===== src/rtl/pipelined_rca.sv =====
// pipelined_rca
//   Pipelined ripple-carry adder/subtractor with valid/ready flow control.
//   Stage k adds operand slice k (SW = WIDTH/STAGES bits) together with the carry
//   from stage k-1. Operands not yet consumed travel down the pipe, which skews
//   the upper slices in. Finished sum slices shift toward the LSB end of the sum
//   register, which deskews them, so all WIDTH bits leave on the same cycle.
//
//   Optional macro PRCA_OVF_EN adds the port ovf, the signed overflow flag. It is
//   registered alongside sum.
//
// Ports
//   clk        rising-edge clock
//   rst_n      asynchronous active-low reset
//   in_valid   operands present
//   in_ready   block accepts operands (= out_ready | ~out_valid)
//   a, b       operands, WIDTH bits
//   cin        carry-in, used when sub=0
//   sub        1 = compute a - b
//   out_valid  result present
//   out_ready  consumer accepts result
//   sum        result, WIDTH bits
//   cout       carry out of MSB (not-borrow when sub=1)
//   ovf        signed overflow (PRCA_OVF_EN only)
module pipelined_rca #(
  parameter int WIDTH  = 16,
  parameter int STAGES = 4
) (
  input  logic             clk,
  input  logic             rst_n,
  input  logic             in_valid,
  output logic             in_ready,
  input  logic [WIDTH-1:0] a,
  input  logic [WIDTH-1:0] b,
  input  logic             cin,
  input  logic             sub,
  output logic             out_valid,
  input  logic             out_ready,
  output logic [WIDTH-1:0] sum,
  output logic             cout
`ifdef PRCA_OVF_EN
  ,
  output logic             ovf
`endif
);

  localparam int SW = WIDTH / STAGES;

  logic             w_en;

  // Stage registers. r_a/r_b hold the operand bits that later stages still need,
  // shifted down so the next slice is always in bits [SW-1:0]. r_s collects the
  // finished slices from the top down.
  logic [WIDTH-1:0] r_a [STAGES];
  logic [WIDTH-1:0] r_b [STAGES];
  logic [WIDTH-1:0] r_s [STAGES];
  logic             r_c [STAGES];
  logic             r_v [STAGES];

  logic [WIDTH-1:0] w_a_in  [STAGES];
  logic [WIDTH-1:0] w_b_in  [STAGES];
  logic [WIDTH-1:0] w_s_in  [STAGES];
  logic             w_c_in  [STAGES];
  logic             w_v_in  [STAGES];
  logic [SW-1:0]    w_slice [STAGES];
  logic             w_c_nxt [STAGES];

  assign w_en     = out_ready | ~r_v[STAGES-1];
  assign in_ready = w_en;

  for (genvar k = 0; k < STAGES; k++) begin : g_stage
    if (k == 0) begin : g_entry
      // Subtraction is a + ~b + 1. cin and sub are captured only at this point.
      assign w_a_in[k] = a;
      assign w_b_in[k] = sub ? ~b : b;
      assign w_c_in[k] = sub | cin;
      assign w_s_in[k] = '0;
      assign w_v_in[k] = in_valid;
    end else begin : g_chain
      assign w_a_in[k] = r_a[k-1];
      assign w_b_in[k] = r_b[k-1];
      assign w_c_in[k] = r_c[k-1];
      assign w_s_in[k] = r_s[k-1];
      assign w_v_in[k] = r_v[k-1];
    end
    assign {w_c_nxt[k], w_slice[k]} = {1'b0, w_a_in[k][SW-1:0]}
                                    + {1'b0, w_b_in[k][SW-1:0]}
                                    + (SW+1)'(w_c_in[k]);
  end

  always_ff @(posedge clk or negedge rst_n) begin
    if (!rst_n) begin
      for (int i = 0; i < STAGES; i++) begin
        r_a[i] <= '0;
        r_b[i] <= '0;
        r_s[i] <= '0;
        r_c[i] <= 1'b0;
        r_v[i] <= 1'b0;
      end
    end else if (w_en) begin
      for (int i = 0; i < STAGES; i++) begin
        r_v[i] <= w_v_in[i];
        r_a[i] <= w_a_in[i] >> SW;
        r_b[i] <= w_b_in[i] >> SW;
        // The new slice enters at the top. After the final stage, slice 0 has
        // arrived at bits [SW-1:0].
        r_s[i] <= (w_s_in[i] >> SW) | (WIDTH'(w_slice[i]) << (WIDTH - SW));
        r_c[i] <= w_c_nxt[i];
      end
    end
  end

  assign out_valid = r_v[STAGES-1];
  assign sum       = r_s[STAGES-1];
  assign cout      = r_c[STAGES-1];

`ifdef PRCA_OVF_EN
  // The carry into the MSB is recovered from the sum bit: s = a ^ b ^ c_in_msb.
  logic w_ovf_nxt;
  logic r_ovf;

  assign w_ovf_nxt = w_a_in[STAGES-1][SW-1] ^ w_b_in[STAGES-1][SW-1]
                   ^ w_slice[STAGES-1][SW-1] ^ w_c_nxt[STAGES-1];

  always_ff @(posedge clk or negedge rst_n) begin
    if (!rst_n) begin
      r_ovf <= 1'b0;
    end else if (w_en) begin
      r_ovf <= w_ovf_nxt;
    end
  end

  assign ovf = r_ovf;
`endif

endmodule


===== config.mk =====
export PLATFORM = ihp-sg13g2
export DESIGN_NAME = pipelined_rca
export DESIGN_NICKNAME = d
export VERILOG_FILES = /design/src/rtl/pipelined_rca.sv
export SDC_FILE = /design/constraint.sdc
export NUM_CORES = 1
export LEC_CHECK = 0
export BUFFER_PORTS_ARGS = -buffer_cell sg13g2_buf_2
export CAP_MARGIN = 5
export CORE_MARGIN = 20
export CORE_UTILIZATION = 52
export DETAILED_ROUTE_END_ITERATION = 8
export GPL_TIMING_DRIVEN = 0
export PLACE_DENSITY = 0.78
export SYNTH_ARGS = -nofsm -noshare
export SYNTH_HDL_FRONTEND = slang
export SYNTH_SLANG_ARGS = --single-unit

===== constraint.sdc =====
create_clock -name clk -period 1.15 [get_ports clk]
set_clock_uncertainty 0.2 [all_clocks]
set_input_delay 0.1725 -clock clk [delete_from_list [all_inputs] [get_ports clk]]
set_output_delay 0.1725 -clock clk [all_outputs]
set_load 0.01 [all_outputs]

# == After elaboration in Yosys (flattened, before gate mapping) ==
# Index checks and enable logic that the tools add are counted.
# op_classes
mux,1
n_bitwise,7
addsub,8
# op_table
op,count
$or A12 B16 Y16,3
$add A4 B4 Y5,4
$add A5 B1 Y5,4
$mux W16,1
$not A16 Y16,1
$or A1 B1 Y1,2
$not A1 Y1,1
# word_totals
inputBits,38
wordCells,34
register_bits,108

# == Longest topological paths before layout ==
# Gate-level depths: netlist of run 1.
# logic_depth
depth_word,4
depth_mapped,7
mapped_depth_nobuf,6

# == Worst setup path after synthesis of run 1 ==
# No wires, ideal clock.
# synth_timing
kind,flip-flop to flip-flop
from,reg r_v (netlist bit out_valid)
to,reg r_b[36] (netlist bit)
arrival_time_ns,0.842
slack_ns,-0.013
synth_period_minus_slack_ns,1.163
path_buffers,3
path_stages_with_launch,6
required_time_ns,0.828
cell_sequence,dfrbpq_1 nor2b_1 buf_2 buf_2 buf_2 mux2_1
# synth_via
elab_chain_len,2
# synth_lines
item,line_no,text
"start, declared",57,logic r_v [STAGES];
"start signal, assigned by index",101,r_v[i] <= w_v_in[i];
$not A1 Y1,67,assign w_en = out_ready | ~r_v[STAGES-1];
$or A1 B1 Y1,67,
"end signal, assigned by index",103,r_b[i] <= w_b_in[i] >> SW;
"end, declared",54,logic [WIDTH-1:0] r_b [STAGES];
# Every way passes these cells.
# A chain may end at the register's enable or synchronous reset.

# == Final worst setup path of run 1 ==
# layout_timing
from,reg r_v (netlist bit out_valid)
to,out in_ready
# layout_via
elab_chain_len,2
# layout_lines
item,line_no,text
$not A1 Y1,67,
$or A1 B1 Y1,67,
"end, declared",31,"output logic in_ready,"
# Every way passes these cells.

==> flow_metrics.py, run 1 <==
metrics = {
    "detailed_routing": {
        "via_per_inst": 6.58,
        "routed_wl_um": 17200,
        "ant_nets": 0,
        "dr_wl_metal4_um": 1440,
        "first_iter_violations": 290,
        "metal2_length_um": 9150,
        "vias": 3407,
        "firstDrtPassIters": 4,
        "drc": 0,
        "post_drt_wl_per_cell_um": 33.1,
        "wl_metal3_um": 6540,
    },
    "placed_design": {
        "globalplace.congestion": 0.508,
        "place_inst": 450,
        "dpl.hpwl_um": 10500,
        "port_buffers": 55,
        "place_area_mm2": 0.00861,
    },
    "pwr": {
        "p_int_mw": 9.94,
        "clock_power_share_pct": 14.1,
        "finalPower_mw": 13.2,
        "switchingPower_mw": 3.24,
        "leakage_nw": 356,
        "ir_drop_uv": 25100,
        "p_comb_share_pct": 30.8,
        "p_per_area_mw_per_mm2": 1260,
        "pwr-share-seq_pct": 55.1,
        "p_sw_share_pct": 24.6,
    },
    "layout": {
        "final_common_cell": "dfrbpq_1",
        "fillers": 551,
        "utilization_pct": 72.5,
        "final_nets": 558,
        "stdcell_count": 518,
        "mostFrequentLayoutCells": "86 x dfrbpq_1, 63 x mux2_1, 62 x buf_2",
        "drive_gt1_share_pct": 28.6,
        "synthToLayoutAreaGrowth_pct": 32.5,
        "antenna_cells": 0,
        "stdcell_area_mm2": 0.0104,
    },
    "cts": {
        "clock-root-buffer": "buf_4",
        "htree_num_levels": 4,
        "path_clk_slew_ns": 0.04,
        "clock-sinks": 96,
        "numCtsBuffers": 17,
        "clockBufferDepth": 2,
        "cts_tree": "done",
        "clkLatencyLatePin_ns": 0.34,
    },
    "floorplanning": {
        "dieArea_mm2": 0.0266,
        "die_x_um": 163,
        "core_mm2": 0.0144,
        "fp.dieH_um": 163,
        "start_util_pct": 54.7,
        "num_rows": 31,
        "ios": 57,
        "num_tap_cells": 0,
    },
    "global_routing": {
        "grt_antenna_before_repair": 0,
        "grt_max_degree": 17,
        "grt_pass1_vias": 3327,
        "gr-total-overflow": 0,
        "grt_pass1_wl_um": 23000,
        "grt_usage_pct": 7.77,
    },
    "synthesis": {
        "syn_area_mm2": 0.00787,
        "syn_nets": 401,
        "yosys_register_bits": 96,
        "avgSynthCellArea_um2": 21.7,
        "synth_warnings": 1,
        "yosysSeqAreaShare_pct": 59.7,
        "synthCells": 363,
        "ys_types": 25,
    },
    "sta": {
        "slew_headroom_pct": 89.7,
        "min_period_ns": 1.32,
        "drv_slew": 0,
        "tightestPinTransition_ns": 0.259,
        "drv_fanout": 1,
        "fmax_mhz": 760,
        "setup_violations": 87,
        "min_period_over_period_pct": 114,
        "setup_tns_ns": -7.86,
        "timing.final.ws_setup_ns": -0.166,
        "rsz0062_at_grt": "true",
        "hold_viol": 0,
    },
    "worst_setup_path": {
        "max_stage_delay_ns": 0.20,
        "slowest_stage": "dfrbpq_2",
        "crit_chain": "nor2b_2 > inv_4 > buf_16 > buf_8",
        "crit_required_ns": 0.78,
        "crit_fanout": 4,
        "reg2reg_depth": 5,
        "cp-end-kind": "primary output",
        "crit_path_start_kind": "flip-flop",
        "critPathKind": "flip-flop to primary output",
        "arrival_ns": 0.94,
    },
    "flow_run": {
        "max_cap_violations": 0,
    },
    "status": {
        "failed_checks": "max-fanout violations, negative setup slack",
        "status": "complete, but fails checks",
    },
    "min_path": {
        "min_path_type": "input pin to asynchronous set/reset pin",
    },
}
-- Yosys cell counts (all sizes together) --
| library cell | n | area, µm² |
|---|---|---|
| a21o | 1 | 12.7 |
| a21oi | 13 | 123 |
| a221oi | 5 | 72.6 |
| a22oi | 2 | 21.7 |
| and2 | 3 | 29.0 |
| buf | 32 | 272 |
| dfrbpq | 96 | 4700 |
| inv | 3 | 16.3 |
| mux2 | 63 | 1140 |
| nand2 | 31 | 225 |
| nand2b | 3 | 27.2 |
| nand3 | 1 | 9.07 |
| nand3b | 1 | 12.7 |
| nor2 | 20 | 145 |
| nor2b | 2 | 18.1 |
| nor3 | 7 | 70.8 |
| o21ai | 34 | 308 |
| or2 | 1 | 9.07 |
| xnor2 | 33 | 479 |
| xor2 | 12 | 174 |
-- worst paths after layout --
check,startpoint,slack (ns),to
worst max-delay path,out_valid$_DFFE_PN0P_,-0.17,in_ready
worst min-delay path,rst_n,0.003,sum[8]$_DFFE_PN0P_
worst max register to register,out_valid$_DFFE_PN0P_,-0.15,r_s[25]$_DFFE_PN0P_
worst min register to register,sum[13]$_DFFE_PN0P_,0.09,sum[13]$_DFFE_PN0P_
max in group asynchronous,rst_n,0.11,r_b[35]$_DFFE_PN0P_
min in group clk,b[1],0.04,r_s[61]$_DFFE_PN0P_
-- state kept, by name (all words and copies together) (netlist names) --
| register | cells |
|---|---|
| r_a | 24 |
| r_b | 24 |
| r_s | 24 |
| sum | 16 |
| r_c | 3 |
| r_v | 3 |
| cout | 1 |
| out_valid | 1 |
-- kinds of logic (layout without fill, tap and decap cells) --
family          count (synthesis)  after routing  synth area share (%)
simple gates                   69             69                  6.94
compound gates                 55             55                  6.84
buf+inv                        35            190                  3.66
flops                          96             96                  59.7
mux                            63             63                  14.5
xor+xnor                       45             45                  8.30
-- per-layer routing --
metal	GRT usage, %	part of all wire [%]	up-vias
Metal1	-	-	1627
Metal2	21.0	53	1613
Metal3	10.9	38	163
Metal4	0.414	8.4	4
Metal5	0	0.12	-
-- power by group through the flow --
stage / registers, mW / logic [mW] / clock network, mW
after floorplan: 6.98 / 2.14 / 0
after detailed placement: 7.20 / 2.92 / 0
after global routing: 7.38 / 4.33 / 2.00
after CTS: 7.15 / 3.31 / 1.84
final: 7.27 / 4.06 / 1.86
after global placement: 7.14 / 2.72 / 0
-- worst max-delay path: cells and delay by family, from the launching register on --
kind | cells | cell delay [ns]
and+or+nand+nor | 1 | 0.19
buffers and inverters | 3 | 0.22
DFF | 1 | 0.20
-- what timing repair did --
item,4_1_cts,5_1_grt
setup endpoints to repair,85,96
resized for setup,45,67
pin swaps,0,23
endpoints found under the hold margin,35,0
hold buffers,33,0
setup buffers,6,16
-- stage by stage --
step,hold slack (ns),worst slack [ns]
detailed placement,0.0768,-0.485
global placement,0.0708,-0.613
finish,0.00314,-0.166
floorplan,0.0604,0.00526
CTS,0.00217,-0.135
global route,-0.00435,-0.232
-- final cells by class --
class                   instances  area, µm²  share of cell area [%]
inverters                       3       21.8                   0.209
multi-input cells             232       3000                    28.8
repair buffers                141       1860                    17.9
clock buffers                  17        392                    3.76
flip-flops and latches         96       4720                    45.2
plain buffers                  29        432                    4.14
Note: power is estimated with default switching activity, not from simulation.
==> run 2, diff against run 1 <==
- CAP_MARGIN: 5 -> 10
- SETUP_SLACK_MARGIN: not set -> 0.02
==> run 2 against run 1 <==
The run still ends with max-fanout violations, negative setup slack unresolved. Via count down 2.3%. Non-clock buffer count fell by 3. Total power up 2.0%. Largest cell class unchanged. Core utilization grew 1.5 points. Combinational power grew 1%.
==> flow_metrics.py, run 2 (synthesized netlist as in run 1, its figures left out) <==
metrics = {
    "cts": {
        "cts_tree": "done",
        "path_clk_slew_ns": 0.04,
        "htree_num_levels": 4,
        "clockBufferDepth": 2,
        "clock-sinks": 96,
        "clkLatencyLatePin_ns": 0.34,
        "clock-root-buffer": "buf_4",
        "numCtsBuffers": 17,
    },
    "min_path": {
        "min_path_type": "input pin to flip-flop",
    },
    "global_routing": {
        "grtUsagemetal4_pct": 0.172,
        "use_metal3_pct": 11.7,
        "grt_antenna_before_repair": 0,
        "gr-total-overflow": 0,
        "grt.metal2_usage_pct": 19.0,
        "grt_max_degree": 17,
        "grt_pass1_wl_um": 22200,
        "grt.busiest_layer": "Metal2",
        "grt_usage_pct": 7.48,
        "grt_pass1_vias": 3342,
    },
    "layout": {
        "final_common_cell": "dfrbpq_1",
        "drive_gt1_share_pct": 26.8,
        "stdcell_count": 530,
        "final_nets": 555,
        "mostFrequentLayoutCells": "88 x dfrbpq_1, 63 x mux2_1, 61 x buf_1",
        "synthToLayoutAreaGrowth_pct": 35.2,
        "antenna_cells": 0,
        "top_regs": "r_a: 24 flops, r_b: 24 flops, r_s: 24 flops",
        "utilization_pct": 73.9,
    },
    "sta": {
        "timing.final.ws_setup_ns": -0.0869,
        "tightestPinTransition_ns": 0.269,
        "setup_violations": 25,
        "fmax_mhz": 809,
        "slew_headroom_pct": 89.3,
        "drv_fanout": 1,
        "min_period_over_period_pct": 108,
        "min_period_ns": 1.24,
        "hold_viol": 0,
        "drv_slew": 0,
        "rsz0062_at_grt": "true",
    },
    "floorplanning": {
        "dieArea_mm2": 0.0266,
        "die_x_um": 163,
        "core_mm2": 0.0144,
        "num_tap_cells": 0,
        "fp.dieH_um": 163,
        "start_util_pct": 54.7,
        "ios": 57,
        "num_rows": 31,
    },
    "detailed_routing": {
        "first_iter_violations": 213,
        "drc": 0,
        "vias": 3328,
        "post_drt_wl_per_cell_um": 31.2,
        "wl_metal3_um": 6660,
        "metal2_length_um": 8840,
        "ant_nets": 0,
        "dr_wl_metal4_um": 1020,
        "via_per_inst": 6.28,
        "firstDrtPassIters": 4,
        "routed_wl_um": 16500,
    },
    "worst_setup_path": {
        "cp-end-kind": "primary output",
        "crit_path_start_kind": "flip-flop",
        "critPathKind": "flip-flop to primary output",
        "arrival_ns": 0.86,
        "crit_required_ns": 0.78,
        "crit_fanout": 4,
    },
    "pwr": {
        "ir_drop_uv": 19900,
        "p_per_area_mw_per_mm2": 1260,
        "leakage_nw": 348,
    },
    "placed_design": {
        "globalplace.congestion": 0.531,
        "dpl.hpwl_um": 10100,
        "port_buffers": 55,
        "place_inst": 449,
    },
    "status": {
        "failed_checks": "max-fanout violations, negative setup slack",
        "status": "complete, but fails checks",
    },
    "flow_run": {
        "max_cap_violations": 0,
    },
}
[run 2: changes by cell type in the layout (fill, tap and decap cells not counted), moves of 2 or more]
cell and delta:
buf_8 +7, buf_16 +2, dfrbpq_2 -2, nand2_2 -3, buf_2 -4, buf_4 -4
dfrbpq_1 +2, nand2_1 +3, nor3_1 +2, buf_1 +12, nor3_2 -2
[run 2: critical path: stages (launching register included)]
cell and delay, ns:
dfrbpq_2 0.19, nor2b_2 0.13, buf_8 0.11, inv_8 0.03, buf_8 0.07
[run 2: what timing repair did]
| action | in CTS | in global routing |
|---|---|---|
| pin swaps | 4 | 21 |
| setup buffers | 8 | 10 |
| gates cloned | 0 | 0 |
| setup endpoints to repair | 83 | 78 |
| resized for setup | 60 | 53 |
| hold endpoints to repair | 36 | 0 |
| hold buffers | 32 | 0 |
[run 2: where the power goes]
part	internal (mW)	switching [mW]
combinational	2.46	1.64
clock	1.20	0.878
sequential	6.53	0.736
[run 2: stage by stage]
stage	setup TNS, ns	setup WS, ns	instance area [µm²]	hold WS, ns	power (mW)
after floorplan	0	0.0297	7890	0.0604	9.13
after global placement	-59.70	-0.627	8380	0.0711	9.88
after detailed placement	-23.48	-0.410	8610	0.0769	10.1
after CTS	-0.0642	-0.0642	10100	0.00427	12.6
after global routing	-2.41	-0.144	10600	0.0260	14.0
final	-0.932	-0.0869	10600	0.0251	13.4
[run 2: per-layer routing]
layer | share of wire [%] | vias to the layer above
Metal5 | 0 | -
Metal4 | 6.2 | 0
Metal3 | 40 | 123
Metal2 | 54 | 1582
Metal1 | - | 1623
[run 2: final cells by class]
class	instances	area (µm²)
multi-input cells	232	2980
repair buffers	136	1910
plain buffers	31	504
clock buffers	32	501
inverters	3	29.0
fillers	534	3750
flip-flops and latches	96	4720
[run 2: final timing paths]
path	startpoint	end	slack, ns	depth (start not counted)
min in group asynchronous	rst_n	r_b[16]$_DFFE_PN0P_	0.04	2
worst min-delay path	a[0]	r_s[61]$_DFFE_PN0P_	0.03	5
max in group asynchronous	rst_n	r_a[52]$_DFFE_PN0P_	0.12	5
worst max register to register	out_valid$_DFFE_PN0P_	r_a[37]$_DFFE_PN0P_	-0.08	7
worst min register to register	r_b[58]$_DFFE_PN0P_	r_b[58]$_DFFE_PN0P_	0.08	2
worst max-delay path	out_valid$_DFFE_PN0P_	in_ready	-0.09	4
==> run 3, diff against run 2 <==
- CORE_UTILIZATION: 52 -> 53
- CTS_BUF_LIST: not set -> sg13g2_buf_4
- PLACE_DENSITY: 0.78 -> 0.79
==> run 3 against run 2 <==
The flow still finishes with violations (max-fanout violations, negative setup slack). Via count down 0.78%. First-iteration DRC count down 9.4%. Sequential share of layout area grew 1.9 points. Core utilization decreased by 2.0 points. Register-to-register slack barely moved. Fmax grew 1.8%. Global-route usage up 0.31 points. Cell count up 0.19%. Non-clock buffer count grew 1. Worst setup slack better by 0.021 ns. Sequential power shrank 1%. Largest power group unchanged.
==> flow_metrics.py, run 3 (synthesized netlist as in run 1, its figures left out) <==
metrics = {
    "pwr": {
        "switchingPower_mw": 3.05,
        "p_sw_share_pct": 24.5,
        "ir_drop_uv": 21600,
        "leakage_nw": 355,
        "pwr-share-seq_pct": 57.9,
        "p_comb_share_pct": 31.2,
        "finalPower_mw": 12.4,
        "p_int_mw": 9.37,
        "p_per_area_mw_per_mm2": 1210,
        "clock_power_share_pct": 10.9,
    },
    "layout": {
        "drive_gt1_share_pct": 27.1,
        "final_common_cell": "dfrbpq_1",
        "fillers": 528,
        "top_regs": "r_a: 24 flops, r_b: 24 flops, r_s: 24 flops",
        "mostFrequentLayoutCells": "84 x dfrbpq_1, 63 x mux2_1, 61 x buf_2",
        "multi_input_area_mm2": 0.00298,
        "antenna_cells": 0,
        "synthToLayoutAreaGrowth_pct": 29.9,
        "stdcell_count": 531,
        "register_area_mm2": 0.00472,
        "final_nets": 556,
    },
    "worst_setup_path": {
        "reg2reg_from": "out_valid$_DFFE_PN0P_",
        "critPathKind": "flip-flop to flip-flop",
        "crit_path_start": "out_valid$_DFFE_PN0P_",
        "crit_chain": "nor2b_2 > buf_8 > buf_1 > buf_8 > buf_8 > mux2_1",
        "cp-end-kind": "flip-flop",
        "cpLargestDelayFamily": "buffers and inverters",
        "crit_required_ns": 1.13,
        "crit_top_cell": "buf_8",
        "crit_path_start_kind": "flip-flop",
        "slowest_stage": "dfrbpq_2",
        "crit_fanout": 8,
        "max_stage_delay_ns": 0.20,
        "arrival_ns": 1.19,
        "crit_buf_inv": 4,
    },
    "global_routing": {
        "grt_antenna_before_repair": 0,
        "grt_pass1_vias": 3450,
        "grt_pass1_wl_um": 23100,
        "grt_max_degree": 17,
        "gr-total-overflow": 0,
        "grt_usage_pct": 7.79,
    },
    "sta": {
        "rsz0062_at_grt": "true",
        "timing.final.ws_setup_ns": -0.0655,
        "slew_headroom_pct": 90.3,
        "hold_viol": 0,
        "hold_ws_ns": 0.0254,
        "setup_tns_ns": -1.07,
        "tightestPinTransition_ns": 0.243,
        "min_period_ns": 1.22,
        "min_period_over_period_pct": 106,
        "fmax_mhz": 823,
        "drv_fanout": 1,
        "drv_slew": 0,
        "setup_violations": 24,
    },
    "cts": {
        "htree_num_levels": 4,
        "cts_tree": "done",
        "clock-root-buffer": "buf_4",
        "clkLatencyLatePin_ns": 0.30,
        "numCtsBuffers": 17,
        "path_clk_slew_ns": 0.05,
        "clock-sinks": 96,
        "clockBufferDepth": 2,
    },
    "floorplanning": {
        "fp.dieH_um": 162,
        "num_rows": 31,
        "start_util_pct": 55.3,
        "ios": 57,
        "die_x_um": 162,
        "core_mm2": 0.0142,
        "num_tap_cells": 0,
        "dieArea_mm2": 0.0262,
    },
    "status": {
        "failed_checks": "max-fanout violations, negative setup slack",
        "status": "complete, but fails checks",
    },
    "detailed_routing": {
        "ant_nets": 0,
        "routed_wl_um": 15900,
        "post_drt_wl_per_cell_um": 30.0,
        "via_per_inst": 6.22,
        "first_iter_violations": 193,
        "vias": 3302,
        "drc": 0,
        "firstDrtPassIters": 4,
    },
    "placed_design": {
        "place_inst": 449,
        "port_buffers": 55,
        "dp_slack_ns": -0.426,
        "dpl.hpwl_um": 10200,
        "globalplace.congestion": 0.505,
    },
    "min_path": {
        "min_path_type": "input pin to flip-flop",
        "worstHoldStart": "out_ready",
    },
    "flow_run": {
        "max_cap_violations": 0,
    },
}
[run 3: cell types whose count changed in the layout (fill, tap and decap cells not counted), moves of 8 or more]
cell and delta:
buf_1 -12, buf_4 +17, buf_8 -13, inv_1 +15, buf_16 -8
[run 3: path summary, 6_finish.rpt]
kind / to / slack, ns / depth (start not counted)
setup / recovery: sum[4]$_DFFE_PN0P_ / -0.07 / 6
hold / removal: cout$_DFFE_PN0P_ / 0.03 / 4
setup reg to reg: sum[4]$_DFFE_PN0P_ / -0.07 / 6
hold reg to reg: r_b[58]$_DFFE_PN0P_ / 0.09 / 2
max in group asynchronous: r_a[54]$_DFFE_PN0P_ / 0.08 / 5
min in group asynchronous: sum[3]$_DFFE_PN0P_ / 0.20 / 3
[run 3: metrics by stage]
step                      util [%]  instance area [µm²]
after floorplan                  -                 7890
after global placement        58.9                 8380
after detailed placement      60.5                 8610
after CTS                     69.6                 9900
after global routing          71.9                10200
final                         71.9                10200
[run 3: area by class of cell]
type / count / share of cell area [%]
repair buffers: 137 / 17.1
plain buffers: 31 / 4.15
clock inverters: 15 / 0.798
clock buffers: 17 / 2.41
inverters: 3 / 0.284
multi-input cells: 232 / 29.1
flip-flops and latches: 96 / 46.2
[run 3: power groups by stage]
stage	Combinational, mW	Clock [mW]	Sequential [mW]
after global routing	4.17	1.48	7.31
final	3.88	1.35	7.19
after detailed placement	2.91	0	7.20
after CTS	3.44	1.35	7.15
after floorplan	2.15	0	6.98
after global placement	2.71	0	7.15
[run 3: what timing repair did]
item	in CTS	in global routing
pin swaps	7	19
endpoints found under the hold margin	30	0
setup buffers	11	9
hold buffers	31	0
setup endpoints to repair	99	92
resized for setup	66	39
[run 3: worst reg2reg max path, delay by kind of cell, from the launching register on]
| kind | cells | stage delay (ns) |
|---|---|---|
| simple gates | 1 | 0.11 |
| mux | 1 | 0.16 |
| flops | 1 | 0.20 |
| buf+inv | 4 | 0.42 |
[run 3: per-layer routing]
metal / share of wire [%] / routed length [µm] / vias to the layer above / track usage [%]
Metal3: 41 / 6500 / 108 / 11.6
Metal4: 4.0 / 635 / 4 / 0.261
Metal2: 55 / 8760 / 1556 / 20.3
Metal5: 0.14 / 23 / - / 0
Metal1: - / - / 1634 / -
